$ cat config.mk
export PLATFORM = ihp-sg13g2
export DESIGN_NAME = lfsr_stream
export DESIGN_NICKNAME = d
export VERILOG_FILES = /design/src/rtl/lfsr_pkg.sv /design/src/rtl/lfsr_step.sv /design/src/rtl/lfsr_stream.sv
export SDC_FILE = /design/constraint.sdc
export NUM_CORES = 1
export LEC_CHECK = 0
export BUFFER_PORTS_ARGS = -buffer_cell sg13g2_buf_2
export CORE_UTILIZATION = 45
export CTS_CLUSTER_DIAMETER = 60
export DETAILED_ROUTE_END_ITERATION = 8
export PLACE_DENSITY = 0.67
export SLEW_MARGIN = 20
export SYNTH_ARGS = -nofsm -noshare
export SYNTH_HDL_FRONTEND = slang
export SYNTH_HIERARCHICAL = 1
export SYNTH_SLANG_ARGS = --single-unit
$ cat constraint.sdc
create_clock -name clk -period 2.01 [get_ports clk]
set_input_delay 0.5025 -clock clk [delete_from_list [all_inputs] [get_ports clk]]
set_output_delay 0.5025 -clock clk [all_outputs]
set_load 0.03 [all_outputs]
$ cat src/rtl/lfsr_pkg.sv
// lfsr_pkg: shared types and helpers for the lfsr_stream generator.
//   lfsr_mode_e   - feedback structure (FIBONACCI / GALOIS)
//   lock_state_e  - lockup FSM states (RUN / LOCKED / RECOVER)
//   width_ok()    - legal state width check (3..32)
//   steps_ok()    - legal shifts-per-advance check (1..WIDTH)
//   max_taps()    - maximal-length tap mask for widths 3..32, bit i set means
//                   state bit i participates in the feedback
package lfsr_pkg;

  typedef enum logic {
    FIBONACCI = 1'b0,
    GALOIS    = 1'b1
  } lfsr_mode_e;

  typedef enum logic [1:0] {
    RUN     = 2'd0,
    LOCKED  = 2'd1,
    RECOVER = 2'd2
  } lock_state_e;

  localparam int MIN_WIDTH = 3;
  localparam int MAX_WIDTH = 32;

  function automatic bit width_ok(input int w);
    return (w >= MIN_WIDTH) && (w <= MAX_WIDTH);
  endfunction

  function automatic bit steps_ok(input int s, input int w);
    return (s >= 1) && (s <= w);
  endfunction

  // Tap positions in the usual 1-based polynomial notation (x^n -> bit n-1).
  function automatic logic [31:0] tap_bit(input int n);
    return 32'd1 << (n - 1);
  endfunction

  function automatic logic [31:0] max_taps(input int width);
    logic [31:0] t;
    case (width)
      3:       t = tap_bit(3)  | tap_bit(2);
      4:       t = tap_bit(4)  | tap_bit(3);
      5:       t = tap_bit(5)  | tap_bit(3);
      6:       t = tap_bit(6)  | tap_bit(5);
      7:       t = tap_bit(7)  | tap_bit(6);
      8:       t = tap_bit(8)  | tap_bit(6)  | tap_bit(5) | tap_bit(4);
      9:       t = tap_bit(9)  | tap_bit(5);
      10:      t = tap_bit(10) | tap_bit(7);
      11:      t = tap_bit(11) | tap_bit(9);
      12:      t = tap_bit(12) | tap_bit(6)  | tap_bit(4) | tap_bit(1);
      13:      t = tap_bit(13) | tap_bit(4)  | tap_bit(3) | tap_bit(1);
      14:      t = tap_bit(14) | tap_bit(5)  | tap_bit(3) | tap_bit(1);
      15:      t = tap_bit(15) | tap_bit(14);
      16:      t = tap_bit(16) | tap_bit(15) | tap_bit(13) | tap_bit(4);
      17:      t = tap_bit(17) | tap_bit(14);
      18:      t = tap_bit(18) | tap_bit(11);
      19:      t = tap_bit(19) | tap_bit(6)  | tap_bit(2) | tap_bit(1);
      20:      t = tap_bit(20) | tap_bit(17);
      21:      t = tap_bit(21) | tap_bit(19);
      22:      t = tap_bit(22) | tap_bit(21);
      23:      t = tap_bit(23) | tap_bit(18);
      24:      t = tap_bit(24) | tap_bit(23) | tap_bit(22) | tap_bit(17);
      25:      t = tap_bit(25) | tap_bit(22);
      26:      t = tap_bit(26) | tap_bit(6)  | tap_bit(2) | tap_bit(1);
      27:      t = tap_bit(27) | tap_bit(5)  | tap_bit(2) | tap_bit(1);
      28:      t = tap_bit(28) | tap_bit(25);
      29:      t = tap_bit(29) | tap_bit(27);
      30:      t = tap_bit(30) | tap_bit(6)  | tap_bit(4) | tap_bit(1);
      31:      t = tap_bit(31) | tap_bit(28);
      32:      t = tap_bit(32) | tap_bit(22) | tap_bit(2) | tap_bit(1);
      default: t = '0;
    endcase
    return t;
  endfunction

endpackage

$ cat src/rtl/lfsr_step.sv
// lfsr_step: one combinational LFSR shift.
//   i_state  [WIDTH] current state
//   i_taps   [WIDTH] tap mask (bit i set = state bit i participates)
//   i_mode           FIBONACCI: shift left, feed XOR of tapped bits into bit 0
//                    GALOIS:    shift left, XOR taps in when the MSB falls out
//   o_state  [WIDTH] state after one shift
module lfsr_step
  import lfsr_pkg::*;
#(
  parameter int WIDTH = 10
) (
  input  logic [WIDTH-1:0] i_state,
  input  logic [WIDTH-1:0] i_taps,
  input  lfsr_mode_e       i_mode,
  output logic [WIDTH-1:0] o_state
);

  logic             w_fb;
  logic [WIDTH-1:0] w_shift;

  assign w_fb    = ^(i_state & i_taps);
  assign w_shift = {i_state[WIDTH-2:0], 1'b0};

  always_comb begin
    if (i_mode == GALOIS) begin
      o_state = w_shift ^ (i_state[WIDTH-1] ? i_taps : '0);
    end else begin
      o_state = {i_state[WIDTH-2:0], w_fb};
    end
  end

endmodule

$ cat src/rtl/lfsr_stream.sv
// lfsr_stream: runtime-configurable LFSR presented as a valid/ready stream.
//   clk, rst_n        clock (rising edge), asynchronous active-low reset
//   en                run enable; out_valid is low while en is low
//   seed_load/_data   load state and seed register (advance that cycle dropped)
//   taps_we/_data     load the tap mask (the advance that cycle uses old taps)
//   out_valid/_ready  stream handshake; out_data is the current state
//   wrap              one-cycle pulse when an advance returns to the seed
//   period            beats between the last two wraps (0 until first wrap)
//   lockup            state is all-zero
module lfsr_stream
  import lfsr_pkg::*;
#(
  parameter int               WIDTH        = 10,
  parameter logic [WIDTH-1:0] DEF_TAPS     = 10'h3FC,
  parameter int               MODE         = 0,
  parameter int               STEPS        = 1,
  parameter logic [WIDTH-1:0] RESET_SEED   = WIDTH'(1),
  parameter bit               AUTO_RECOVER = 1'b1
) (
  input  logic             clk,
  input  logic             rst_n,
  input  logic             en,
  input  logic             seed_load,
  input  logic [WIDTH-1:0] seed_data,
  input  logic             taps_we,
  input  logic [WIDTH-1:0] taps_data,
  output logic             out_valid,
  input  logic             out_ready,
  output logic [WIDTH-1:0] out_data,
  output logic             wrap,
  output logic [WIDTH-1:0] period,
  output logic             lockup
);

  if (!width_ok(WIDTH)) begin : g_bad_width
    $error("lfsr_stream: WIDTH must be within 3..32");
  end
  if (!steps_ok(STEPS, WIDTH)) begin : g_bad_steps
    $error("lfsr_stream: STEPS must be within 1..WIDTH");
  end
  if (RESET_SEED == '0) begin : g_bad_seed
    $error("lfsr_stream: RESET_SEED must be nonzero");
  end

  localparam lfsr_mode_e LP_MODE = (MODE == 1) ? GALOIS : FIBONACCI;

  logic [WIDTH-1:0] r_state, r_seed, r_taps, r_cnt, r_period;
  logic             r_wrap;
  lock_state_e      r_lock, w_lock_nxt;

  logic [WIDTH-1:0] w_state_nxt, w_seed_nxt, w_cnt_nxt, w_period_nxt;
  logic             w_wrap_nxt, w_fire;
  logic [WIDTH-1:0] w_adv;

  // STEPS single shifts chained within one cycle.
  for (genvar g = 0; g < STEPS; g++) begin : g_step
    logic [WIDTH-1:0] w_in, w_out;
    if (g == 0) begin : g_first
      assign w_in = r_state;
    end else begin : g_next
      assign w_in = g_step[g-1].w_out;
    end
    lfsr_step #(.WIDTH(WIDTH)) u_step (
      .i_state (w_in),
      .i_taps  (r_taps),
      .i_mode  (LP_MODE),
      .o_state (w_out)
    );
  end
  assign w_adv = g_step[STEPS-1].w_out;

  // rst_n gates valid directly so it drops the moment reset is applied.
  assign out_valid = en & rst_n & (r_lock == RUN);
  assign w_fire    = out_valid & out_ready;

  always_comb begin
    w_state_nxt  = r_state;
    w_seed_nxt   = r_seed;
    w_cnt_nxt    = r_cnt;
    w_period_nxt = r_period;
    w_wrap_nxt   = 1'b0;
    // An explicit seed load wins over automatic recovery and over advancing.
    if (seed_load) begin
      w_state_nxt = seed_data;
      w_seed_nxt  = seed_data;
      w_cnt_nxt   = '0;
    end else if (r_lock == RECOVER) begin
      w_state_nxt = RESET_SEED;
      w_seed_nxt  = RESET_SEED;
      w_cnt_nxt   = '0;
    end else if (w_fire) begin
      w_state_nxt = w_adv;
      if (w_adv == r_seed) begin
        w_wrap_nxt   = 1'b1;
        w_period_nxt = r_cnt + WIDTH'(1);
        w_cnt_nxt    = '0;
      end else begin
        w_cnt_nxt = r_cnt + WIDTH'(1);
      end
    end
    // Lockup tracks the state register: the FSM leaves RUN whenever the state
    // about to be stored is all-zero, and returns once it is nonzero again.
    w_lock_nxt = RUN;
    if (w_state_nxt == '0) begin
      w_lock_nxt = AUTO_RECOVER ? RECOVER : LOCKED;
    end
  end

  always_ff @(posedge clk or negedge rst_n) begin
    if (!rst_n) begin
      r_lock <= RUN;
    end else begin
      r_lock <= w_lock_nxt;
    end
  end

  always_ff @(posedge clk or negedge rst_n) begin
    if (!rst_n) begin
      r_state  <= RESET_SEED;
      r_seed   <= RESET_SEED;
      r_taps   <= DEF_TAPS;
      r_cnt    <= '0;
      r_period <= '0;
      r_wrap   <= 1'b0;
    end else begin
      r_state  <= w_state_nxt;
      r_seed   <= w_seed_nxt;
      r_cnt    <= w_cnt_nxt;
      r_period <= w_period_nxt;
      r_wrap   <= w_wrap_nxt;
      if (taps_we) begin
        r_taps <= taps_data;
      end
    end
  end

  assign out_data = r_state;
  assign wrap     = r_wrap;
  assign period   = r_period;
  assign lockup   = (r_lock != RUN);

endmodule

$ cat ihp-sg13g2_excerpts/config.mk
# Some lines of ihp-sg13g2/config.mk
# A value set with ?= is a default, which the design's own settings replace.
export DONT_USE_CELLS += \
sg13g2_lgcp_1 \
sg13g2_sighold \
sg13g2_slgcp_1 \
sg13g2_dfrbp_2
export MIN_ROUTING_LAYER    ?= Metal2
export MAX_ROUTING_LAYER    ?= Metal5
$ cat ihp-sg13g2_excerpts/tech.lef
# Some lines of ihp-sg13g2/lef/sg13g2_tech.lef
LAYER Metal2
  TYPE ROUTING ;
  DIRECTION VERTICAL ;
  PITCH 0.48 ;
  WIDTH 0.20 ;
END Metal2
LAYER Metal3
  TYPE ROUTING ;
  DIRECTION HORIZONTAL ;
  PITCH 0.42 ;
  WIDTH 0.20 ;
END Metal3
LAYER Metal4
  TYPE ROUTING ;
  DIRECTION VERTICAL ;
  PITCH 0.48 ;
  WIDTH 0.20 ;
END Metal4
LAYER Metal5
  TYPE ROUTING ;
  DIRECTION HORIZONTAL ;
  PITCH 0.42 ;
  WIDTH 0.20 ;
END Metal5
# Some lines of ihp-sg13g2/lef/sg13g2_stdcell.lef
SITE CoreSite
  CLASS CORE ;
  SIZE 0.48 BY 3.78 ;
END CoreSite
$ cat ihp-sg13g2_excerpts/setRC.tcl
# Some lines of ihp-sg13g2/setRC.tcl
# kohm/um and pF/um, for estimates until the routed wires are extracted.
set_layer_rc -layer Metal2 -resistance 2.53519E-03 -capacitance 1.69121E-04
set_layer_rc -layer Metal3 -resistance 1.54329E-03 -capacitance 1.82832E-04
set_layer_rc -layer Metal4 -resistance 6.31424E-04 -capacitance 1.66454E-04
set_layer_rc -layer Metal5 -resistance 6.84051E-04 -capacitance 8.57431E-05
set_wire_rc -signal -resistance 2.07259E-03 -capacitance 1.73072E-04
set_wire_rc -clock -resistance 2.48603E-03 -capacitance 1.44812E-04
$ cat ihp-sg13g2_excerpts/cells.lib
/* Excerpt of the cell library that the flow read, with its values unchanged. It holds, for a
   selection of cell families, the type with the most total area after synthesis. Some cells of the
   worst setup path after layout are included. Some of that path's arcs have their delay table, with
   only the index points near the path's slews and loads. Of an arc's conditions, only those that
   set its delay on the path are kept. Everything else is left out. */
/* ihp-sg13g2/lib/sg13g2_stdcell_typ_1p20V_25C.lib */
library (sg13g2_stdcell_typ_1p20V_25C) {
  delay_model : table_lookup;
  capacitive_load_unit (1,pf);
  leakage_power_unit : "1pW";
  time_unit : "1ns";
  voltage_unit : "1V";
  nom_temperature : 25;
  nom_voltage : 1.2;
  operating_conditions (sg13g2_stdcell_typ_1p20V_25C) {
    process : 1;
    temperature : 25;
    voltage : 1.2;
  }
  lu_table_template (TIMING_DELAY_7x7ds1) {
    variable_1 : input_net_transition;
    variable_2 : total_output_net_capacitance;
  }
  cell (sg13g2_a21oi_1) {
    area : 9.072;
    pin (Y) {
      direction : "output";
      function : "!((A1*A2)+B1)";
      timing () {
        related_pin : "A2";
        timing_sense : negative_unate;
        timing_type : combinational;
        cell_fall (TIMING_DELAY_7x7ds1) {
          index_1 ("0.0186, 0.0966, 0.174");
          index_2 ("0.001, 0.0234");
          values ( \
            "0.0437264, 0.138243", \
            "0.0725252, 0.175583", \
            "0.0914559, 0.207923" \
          );
        }
      }
    }
    pin (A1) {
      direction : "input";
      capacitance : 0.00301392;
      rise_capacitance : 0.00298592;
      fall_capacitance : 0.00304192;
    }
    pin (A2) {
      direction : "input";
      capacitance : 0.00304949;
      rise_capacitance : 0.00309582;
      fall_capacitance : 0.00300316;
    }
    pin (B1) {
      direction : "input";
      capacitance : 0.00287829;
      rise_capacitance : 0.0029488;
      fall_capacitance : 0.00280779;
    }
  }
  cell (sg13g2_buf_2) {
    area : 9.072;
    pin (X) {
      direction : "output";
      function : "A";
      timing () {
        related_pin : "A";
        timing_sense : positive_unate;
        timing_type : combinational;
        cell_fall (TIMING_DELAY_7x7ds1) {
          index_1 ("0.174, 0.3294");
          index_2 ("0.001, 0.0468");
          values ( \
            "0.121182, 0.185907", \
            "0.154834, 0.224317" \
          );
        }
      }
    }
    pin (A) {
      direction : "input";
      capacitance : 0.00261926;
      rise_capacitance : 0.002663;
      fall_capacitance : 0.00257552;
    }
  }
  cell (sg13g2_dfrbpq_1) {
    area : 48.9888;
    cell_leakage_power : 510.516;
    pin (Q) {
      direction : "output";
      function : "IQ";
      timing () {
        related_pin : "CLK";
        timing_sense : non_unate;
        timing_type : rising_edge;
        cell_fall (TIMING_DELAY_7x7ds1) {
          index_1 ("0.0186, 0.0966");
          index_2 ("0.001, 0.0234");
          values ( \
            "0.154285, 0.209118", \
            "0.191894, 0.246853" \
          );
        }
      }
    }
    pin (CLK) {
      direction : "input";
      capacitance : 0.00276968;
      rise_capacitance : 0.00296935;
      fall_capacitance : 0.00253673;
    }
    pin (D) {
      direction : "input";
      capacitance : 0.00141962;
      rise_capacitance : 0.00140953;
      fall_capacitance : 0.00142972;
    }
    pin (RESET_B) {
      direction : "input";
      capacitance : 0.00508666;
      rise_capacitance : 0.00509659;
      fall_capacitance : 0.00507838;
    }
    ff (IQ,IQN) {
      clear : "RESET_B'";
      clocked_on : "CLK";
      next_state : "D";
    }
  }
  cell (sg13g2_inv_1) {
    area : 5.4432;
    pin (Y) {
      direction : "output";
      function : "!(A)";
      timing () {
        related_pin : "A";
        timing_sense : negative_unate;
        timing_type : combinational;
        cell_rise (TIMING_DELAY_7x7ds1) {
          index_1 ("0.0186, 0.0966");
          index_2 ("0.001, 0.0234, 0.039");
          values ( \
            "0.0205647, 0.0848969, 0.128137", \
            "0.0398334, 0.127379, 0.172342" \
          );
        }
      }
    }
    pin (A) {
      direction : "input";
      capacitance : 0.00286745;
      rise_capacitance : 0.0029192;
      fall_capacitance : 0.00281571;
    }
  }
  cell (sg13g2_nand2_1) {
    area : 7.2576;
    cell_leakage_power : 81.2456;
    pin (Y) {
      direction : "output";
      function : "!(A*B)";
    }
    pin (A) {
      direction : "input";
      capacitance : 0.00288593;
      rise_capacitance : 0.00292764;
      fall_capacitance : 0.00284422;
    }
    pin (B) {
      direction : "input";
      capacitance : 0.00297812;
      rise_capacitance : 0.00309603;
      fall_capacitance : 0.0028602;
    }
  }
  cell (sg13g2_nand2_2) {
    area : 10.8864;
    pin (Y) {
      direction : "output";
      function : "!(A*B)";
      timing () {
        related_pin : "A";
        timing_sense : negative_unate;
        timing_type : combinational;
        cell_fall (TIMING_DELAY_7x7ds1) {
          index_1 ("0.0186, 0.0966");
          index_2 ("0.001, 0.0468");
          values ( \
            "0.027759, 0.128487", \
            "0.0486642, 0.169885" \
          );
        }
      }
    }
    pin (A) {
      direction : "input";
      capacitance : 0.00559162;
      rise_capacitance : 0.00568422;
      fall_capacitance : 0.00549903;
    }
    pin (B) {
      direction : "input";
      capacitance : 0.00571313;
      rise_capacitance : 0.00595231;
      fall_capacitance : 0.00547395;
    }
  }
  cell (sg13g2_nor3_1) {
    area : 9.072;
    pin (Y) {
      direction : "output";
      function : "!(A+B+C)";
      timing () {
        related_pin : "B";
        timing_sense : negative_unate;
        timing_type : combinational;
        cell_fall (TIMING_DELAY_7x7ds1) {
          index_1 ("0.0186, 0.0966");
          index_2 ("0.001, 0.0234");
          values ( \
            "0.0273602, 0.0768107", \
            "0.0555303, 0.123415" \
          );
        }
      }
    }
    pin (A) {
      direction : "input";
      capacitance : 0.00301098;
      rise_capacitance : 0.00297013;
      fall_capacitance : 0.00305182;
    }
    pin (B) {
      direction : "input";
      capacitance : 0.00302226;
      rise_capacitance : 0.00301265;
      fall_capacitance : 0.00303188;
    }
    pin (C) {
      direction : "input";
      capacitance : 0.00289876;
      rise_capacitance : 0.00297618;
      fall_capacitance : 0.00282134;
    }
  }
  cell (sg13g2_xnor2_1) {
    area : 14.5152;
    cell_leakage_power : 194.767;
    pin (Y) {
      direction : "output";
      function : "!(A^B)";
      timing () {
        related_pin : "A";
        timing_sense : positive_unate;
        timing_type : combinational;
        when : "B";
        cell_rise (TIMING_DELAY_7x7ds1) {
          index_1 ("0.0186, 0.0966, 0.174, 0.3294");
          index_2 ("0.001, 0.0234");
          values ( \
            "0.0729248, 0.140903", \
            "0.10391, 0.172873", \
            "0.125105, 0.195179", \
            "0.155739, 0.228027" \
          );
        }
      }
    }
    pin (A) {
      direction : "input";
      capacitance : 0.00562179;
      rise_capacitance : 0.00565498;
      fall_capacitance : 0.0055886;
    }
    pin (B) {
      direction : "input";
      capacitance : 0.00508831;
      rise_capacitance : 0.00510961;
      fall_capacitance : 0.00506701;
    }
  }
}
* Word-level counts from Yosys, hierarchy flattened
Cells that the tools add are included.
** Word-level totals
- Input bits :: 26
- Output and inout bits :: 23
- Word-level logic and storage cells :: 37
- Bits in registers :: 53
** Cells by class
- Equal/unequal tests :: 2
- $add $sub $neg :: 1
- Bitwise logic cells :: 6
- Multiplexer cells :: 14
- Reduce and logical (&&, ||, !) cells :: 7
** Operators with widths (count)
- $mux 10 :: 9
- $add 10x1->10 const B :: 1
- $and 10x10->10 :: 1
- $eq 10x10->1 :: 1
- $logic_not 10->1 :: 1
- $reduce_xor 10->1 :: 1
- $mux 1 :: 4
- $reduce_and 4->1 :: 1
- $reduce_bool 2->1 :: 2
- $and 1x1->1 :: 3
- $reduce_bool 3->1 :: 1
- $eq 2x2->1 const B :: 1
- $logic_not 2->1 :: 1
- $mux 2 :: 1
- $not 1->1 :: 2

* Longest topological paths before layout
- Word-level depth :: 8
- Gate-level depth with buffers :: 13
- Depth with buffers taken out :: 12

* By module
The synthesis kept the hierarchy.
** By module, submodules not included
- lfsr_stream :: times used 1, area an instance 4650.0 µm², seq. area each 2547.4 µm², cells an instance 275
- lfsr_step :: times used 1, area an instance 453.6 µm², seq. area each 0.0 µm², cells an instance 42

* Least setup slack after synthesis
No wires, ideal clock.
- Path kind :: register to register
- Start :: reg r_state[0] (netlist: out_data[0])
- End :: reg r_period[7] (netlist: period[7])
- Required time :: 1.882 ns
- Arrival :: 1.550 ns
- Buffers on the path :: 1
- Setup time :: 0.128 ns
- Clock period less this slack :: 1.679 ns
- Stages on the path, launching flop included :: 13
- Slack :: 0.331 ns
- Path through :: dfrbpq_1 > inv_1 > nand2_2 > xor2_1 > xnor2_1 > xnor2_1 > xnor2_1 > a21oi_1 > xnor2_1 > nor4_1 > nand4_1 > buf_2 > o21ai_1
** On the way
- Cells in the longest elaborated chain, start to end :: 4
** RTL lines
- from (decl) :: RTL line lfsr_stream.sv:47 : logic [WIDTH-1:0] r_state, r_seed, r_taps, r_cnt, r_period;
- from (signal assigned) :: RTL line lfsr_stream.sv:126 : r_state <= w_state_nxt;
- $and 10x10->10 :: RTL line lfsr_step.sv:21 : assign w_fb = ^(i_state & i_taps);
- $reduce_xor 10->1 :: RTL line lfsr_step.sv:21
- net g_step[0].w_out[0] :: RTL line lfsr_stream.sv:57 : logic [WIDTH-1:0] w_in, w_out;
- $eq 10x10->1 :: RTL line lfsr_stream.sv:93 : if (w_adv == r_seed) begin
- $reduce_and 4->1 (no source line)
- to (signal assigned) :: RTL line lfsr_stream.sv:129 : r_period <= w_period_nxt;
- to (decl) :: RTL line lfsr_stream.sv:47
The timed path passes the listed nets, and every way through them passes these cells.
A chain may end at the register's enable or synchronous reset.

* Worst setup path in the final report
- Start :: reg r_state[0] (netlist: out_data[0])
- End :: reg r_cnt[6]
** On the way
- Cells in the longest elaborated chain, start to end :: 7
** RTL lines
- $and 10x10->10 :: RTL line lfsr_step.sv:21
- $reduce_xor 10->1 :: RTL line lfsr_step.sv:21
- net g_step[0].w_out[0] :: RTL line lfsr_stream.sv:57
- $eq 10x10->1 :: RTL line lfsr_stream.sv:93
- $mux 10 :: RTL line lfsr_stream.sv:93
- $mux 10 :: RTL line lfsr_stream.sv:91 : end else if (w_fire) begin
- $mux 10 :: RTL line lfsr_stream.sv:87 : end else if (r_lock == RECOVER) begin
- $mux 10 :: RTL line lfsr_stream.sv:83 : if (seed_load) begin
- to (signal assigned) :: RTL line lfsr_stream.sv:128 : r_cnt <= w_cnt_nxt;
- to (decl) :: RTL line lfsr_stream.sv:47
The timed path passes the listed nets, and every way through them passes these cells. The select of a mux whose other input is x is not followed.

* Use of the excerpt's cells after synthesis
** Cells by type
- dfrbpq_1 :: count 52, area 2547.4 µm²
- nand2_1 :: count 46, area 333.8 µm²
- xnor2_1 :: count 20, area 290.3 µm²
- a21oi_1 :: count 21, area 190.5 µm²
- inv_1 :: count 25, area 136.1 µm²
- nor3_1 :: count 10, area 90.7 µm²
- nand2_2 :: count 5, area 54.4 µm²
- buf_2 :: count 5, area 45.4 µm²
- types not in the excerpt (22) :: count 133, area 1415.0 µm²
- total :: count 317, area 5103.6 µm²

* Cell delays on the worst setup path of the routed design
With extracted wires. A load is pins plus wire; the timer also models wire resistance, so a delay can differ from the table's value at that load.
** Launch
- Path kind :: register to register
- Clock arrival at the launching flip-flop :: 0.2314 ns
** Arcs
- dfrbpq_1 :: pins CLK->Q, transitions rise->fall, wire delay to the input 0.0000 ns, input slew 0.0471 ns, fanout 2, load capacitance 0.0077 pF, cell delay 0.1845 ns
- inv_1 :: pins A->Y, transitions fall->rise, wire delay to the input 0.0000 ns, input slew 0.0327 ns, fanout 3, load capacitance 0.0190 pF, cell delay 0.0791 ns
- nand2_2 :: pins A->Y, transitions rise->fall, wire delay to the input 0.0002 ns, input slew 0.0850 ns, fanout 1, load capacitance 0.0060 pF, cell delay 0.0584 ns
- xor2_1 :: pins A->X, transitions fall->rise, wire delay to the input 0.0000 ns, input slew 0.0415 ns, fanout 1, load capacitance 0.0109 pF, cell delay 0.1258 ns
- xnor2_1 :: pins A->Y, transitions rise->rise, wire delay to the input 0.0002 ns, input slew 0.1141 ns, fanout 1, load capacitance 0.0068 pF, cell delay 0.1267 ns
- xnor2_1 :: pins B->Y, transitions rise->rise, wire delay to the input 0.0001 ns, input slew 0.0910 ns, fanout 1, load capacitance 0.0067 pF, cell delay 0.1154 ns
- xnor2_1 :: pins A->Y, transitions rise->rise, wire delay to the input 0.0001 ns, input slew 0.0918 ns, fanout 1, load capacitance 0.0041 pF, cell delay 0.1116 ns
- a21oi_1 :: pins A2->Y, transitions rise->fall, wire delay to the input 0.0000 ns, input slew 0.0756 ns, fanout 2, load capacitance 0.0127 pF, cell delay 0.1174 ns
- xnor2_1 :: pins B->Y, transitions fall->fall, wire delay to the input 0.0002 ns, input slew 0.0932 ns, fanout 1, load capacitance 0.0063 pF, cell delay 0.1248 ns
- nor4_2 :: pins D->Y, transitions fall->rise, wire delay to the input 0.0001 ns, input slew 0.0587 ns, fanout 2, load capacitance 0.0102 pF, cell delay 0.1307 ns
- nand3_1 :: pins B->Y, transitions rise->fall, wire delay to the input 0.0001 ns, input slew 0.1462 ns, fanout 4, load capacitance 0.0158 pF, cell delay 0.1915 ns
- buf_2 :: pins A->X, transitions fall->fall, wire delay to the input 0.0002 ns, input slew 0.1956 ns, fanout 8, load capacitance 0.0425 pF, cell delay 0.1845 ns
- a21oi_1 :: pins A1->Y, transitions fall->rise, wire delay to the input 0.0005 ns, input slew 0.0811 ns, fanout 1, load capacitance 0.0042 pF, cell delay 0.0870 ns
- nor3_1 :: pins B->Y, transitions rise->fall, wire delay to the input 0.0000 ns, input slew 0.0807 ns, fanout 1, load capacitance 0.0035 pF, cell delay 0.0570 ns
** End of the path
- Arrival :: 1.9276 ns
- Required time :: 2.1234 ns
- Slack :: 0.1958 ns

==> impl_metrics.tcl <==
set metrics [dict create \
    worst-slew-pin-transition_ps 306 \
    fin_setup_tns_ps 0 \
    die_area_sq_um 20000 \
    peakVddDrop_uv 4870 \
    ctsHoldBuffers 0 \
    grt-ovfl-total 0 \
    ys.flop_type "dfrbpq_1" \
    cpMostUsedCell "xnor2_1" \
    r2r-end "r_cnt[6]$_DFFE_PN0P_" \
    synth_common_cells "dfrbpq_1, nand2_1, inv_1, nand3_1, a21oi_1" \
    drt_iter0_drc 117 \
    relSlewSlack 0.878 \
    synthTopCellsByArea "dfrbpq_1, nand2_1, xnor2_1, xor2_1, nand3_1" \
    areaGrowthSynthToFinish_pct 13.3 \
    drc_errors 0 \
    status "complete, no violations" \
    clk_path_buf_depth 2 \
    drive_above_1_share 0.176 \
    dr.pass1.iters 4 \
    grt_pass1_wl_mm 15.1 \
    place.gp.congestion 0.500 \
    p_leak_nw 342 \
    yosys_warnings 4 \
    pre_cts_ws_ps 117 \
    crit_path_cell_trace "inv_1 > nand2_2 > xor2_1 > xnor2_1 > xnor2_1 > xnor2_1 > a21oi_1 > xnor2_1 > nor4_2 > nand3_1 > buf_2 > a21oi_1 > nor3_1" \
    startpoint "out_data[0]$_DFF_PN1_" \
    synth_top_area_frac 0.499 \
    hpwl_mm 7.51 \
    n_tap_cell 0 \
    cts_tree "done" \
    grt_usage 0.0679 \
    place_area_sq_um 5590 \
    finalSetupViolCount 0 \
    ant_nets 0 \
    postLayoutCoreUtil 0.534 \
    max_freq_mhz 551 \
    path_depth 13 \
    fill_cells 618 \
    num_vias 2320 \
    drv_cap 0 \
    io_buffers 48 \
    reg2reg_from "out_data[0]$_DFF_PN1_" \
    hp-class "flop to flop" \
    drt-vias-per-instance 5.90 \
    period_share 0.903 \
    crit_path_end_kind "flop" \
    synth_area_sq_um 5100 \
    synth.distinct_cells 30 \
    rows 27 \
    core_area_sq_um 10800 \
    crit_required_ps 2120 \
    numCtsBuffers 9 \
    rsz0062_at_grt "false" \
    crit_path_start_kind "flop" \
    arrival_ps 1930 \
    synth-seq-cells 52 \
    fp.dieH_um 142 \
    final_area_sq_um 5780 \
    syn_inst 317 \
    whs_path_depth 2 \
    drv_fanout 0 \
    yosysSeqAreaShare 0.499 \
    crit_buf_inv 2 \
    drt_wl_total_mm 9.41 \
    wire_per_inst_um 23.9 \
    fin_worst_skew_ps 5.05 \
    worst_path_dominant_cell_family "XOR/XNOR gates" \
    io_pins 49 \
    grt_max_degree 10 \
    crit_type "flop to flop" \
    power_density_nw_per_um2 377 \
    nets 417 \
    cts_sinks 52 \
    h-tree-depth 3 \
    drv_slew 0 \
    cp-endpoint "r_cnt[6]$_DFFE_PN0P_" \
    cts_root_buf "buf_4" \
    slowest_delay_ps 190 \
    power.total_mw 2.18 \
    antenna_cells 0 \
    reg2reg_depth 13 \
    min_period_ps 1810 \
    grt_pass1_vias 2433 \
    antenna_found_initial 0 \
    yosysMostFrequentCell "dfrbpq_1" \
    synth_area_per_cell_sq_um 16.1 \
    clk_latency_ps 230 \
    die_w_um 142 \
    path_clk_slew_ps 50 \
    crit_slowest_cell "nand3_1" \
    initial_core_util 0.471 \
    fin_ws_ps 196 \
    yosysTopAreaCell "dfrbpq_1" \
    reg2reg_slack_ps 200 \
    critical_path_peak_fanout 8 \
    hold_viol 0 \
]
## metal layers
metal | vias to the layer above | routed length, um | track usage
Metal5 | - | 42 | 0
Metal4 | 4 | 169 | 0
Metal3 | 39 | 4540 | 0.116
Metal2 | 1030 | 4650 | 0.160
Metal1 | 1247 | - | -
## cell usage in the layout (no fill, tap or decap), drive strengths merged, types with 2 or more instances in the layout
cell,n
nand2b,4
xnor2,20
tielo,2
nor3,10
o21ai,18
nand2,51
buf,87
or2,2
nand3,22
and4,2
and2,11
mux2,4
dfrbpq,52
nor4,3
nor2,11
a22oi,7
inv,29
nor2b,3
nand4,12
xor2,17
a21oi,21
a221oi,2
## sequential cells by signal, indices dropped and copies added, names as in the netlist
register and cells:
out_data 10, period 10, r_cnt 10, r_lock 1, r_seed 10, r_taps 10, wrap 1
## through the flow
stage / hold WS (ps) / std cells
detailed placement: 278 / 377
global route: 302 / 393
floorplan: 281 / 318
global placement: 273 / 377
finish: 286 / 393
CTS: 291 / 390
## cells by family (layout without fill, tap and decap cells)
family / after synthesis / in the layout / share of synthesized area
other: 1 / 2 / 0.00142
DFF: 52 / 52 / 0.499
and+or+nand+nor: 133 / 133 / 0.230
AOI/OAI and AO/OA: 49 / 49 / 0.0924
xor gates and xnor gates: 37 / 37 / 0.105
muxes: 4 / 4 / 0.0142
buffers and inverters: 41 / 116 / 0.0576
## repair_timing
| item | CTS | global route |
|---|---|---|
| resized for setup | 0 | 1 |
| setup buffers | 0 | 3 |
| setup endpoints to repair | 0 | 18 |
## power breakdown
part | internal, mW | switching, mW | total, mW
combinational | 0.121 | 0.169 | 0.291
sequential | 1.46 | 0.0369 | 1.50
clock | 0.171 | 0.219 | 0.391
total | 1.75 | 0.426 | 2.18
## how the worst min path moves through the flow
stage,startpoint,end,slack [ps]
after detailed placement,period[2]$_DFFE_PN0P_,period[2]$_DFFE_PN0P_,280
final,period[1]$_DFFE_PN0P_,period[1]$_DFFE_PN0P_,290
after floorplan,r_taps[2]$_DFFE_PN1P_,r_taps[2]$_DFFE_PN1P_,280
after CTS,period[4]$_DFFE_PN0P_,period[4]$_DFFE_PN0P_,290
after global placement,period[3]$_DFFE_PN0P_,period[3]$_DFFE_PN0P_,270
after global routing,period[9]$_DFFE_PN0P_,period[9]$_DFFE_PN0P_,300
## final cells by class
| cell class | instances | area (sq um) | area share |
|---|---|---|---|
| sequential | 52 | 2550 | 0.441 |
| multi-input combinational | 223 | 2270 | 0.392 |
| timing repair buffer | 78 | 666 | 0.115 |
| inverter | 25 | 136 | 0.0235 |
| clock buffer | 9 | 131 | 0.0226 |
| clock inverter | 4 | 21.8 | 0.00377 |
| tie | 2 | 14.5 | 0.00251 |
## worst register-to-register path, delay by kind of cell, from the launching register on
kind / cells / stage delay, ps
flops: 1 / 180
xor+xnor: 5 / 610
buf+inv: 2 / 260
compound gates: 2 / 210
simple gates: 4 / 440
Note: power is estimated with default switching activity, not from simulation.
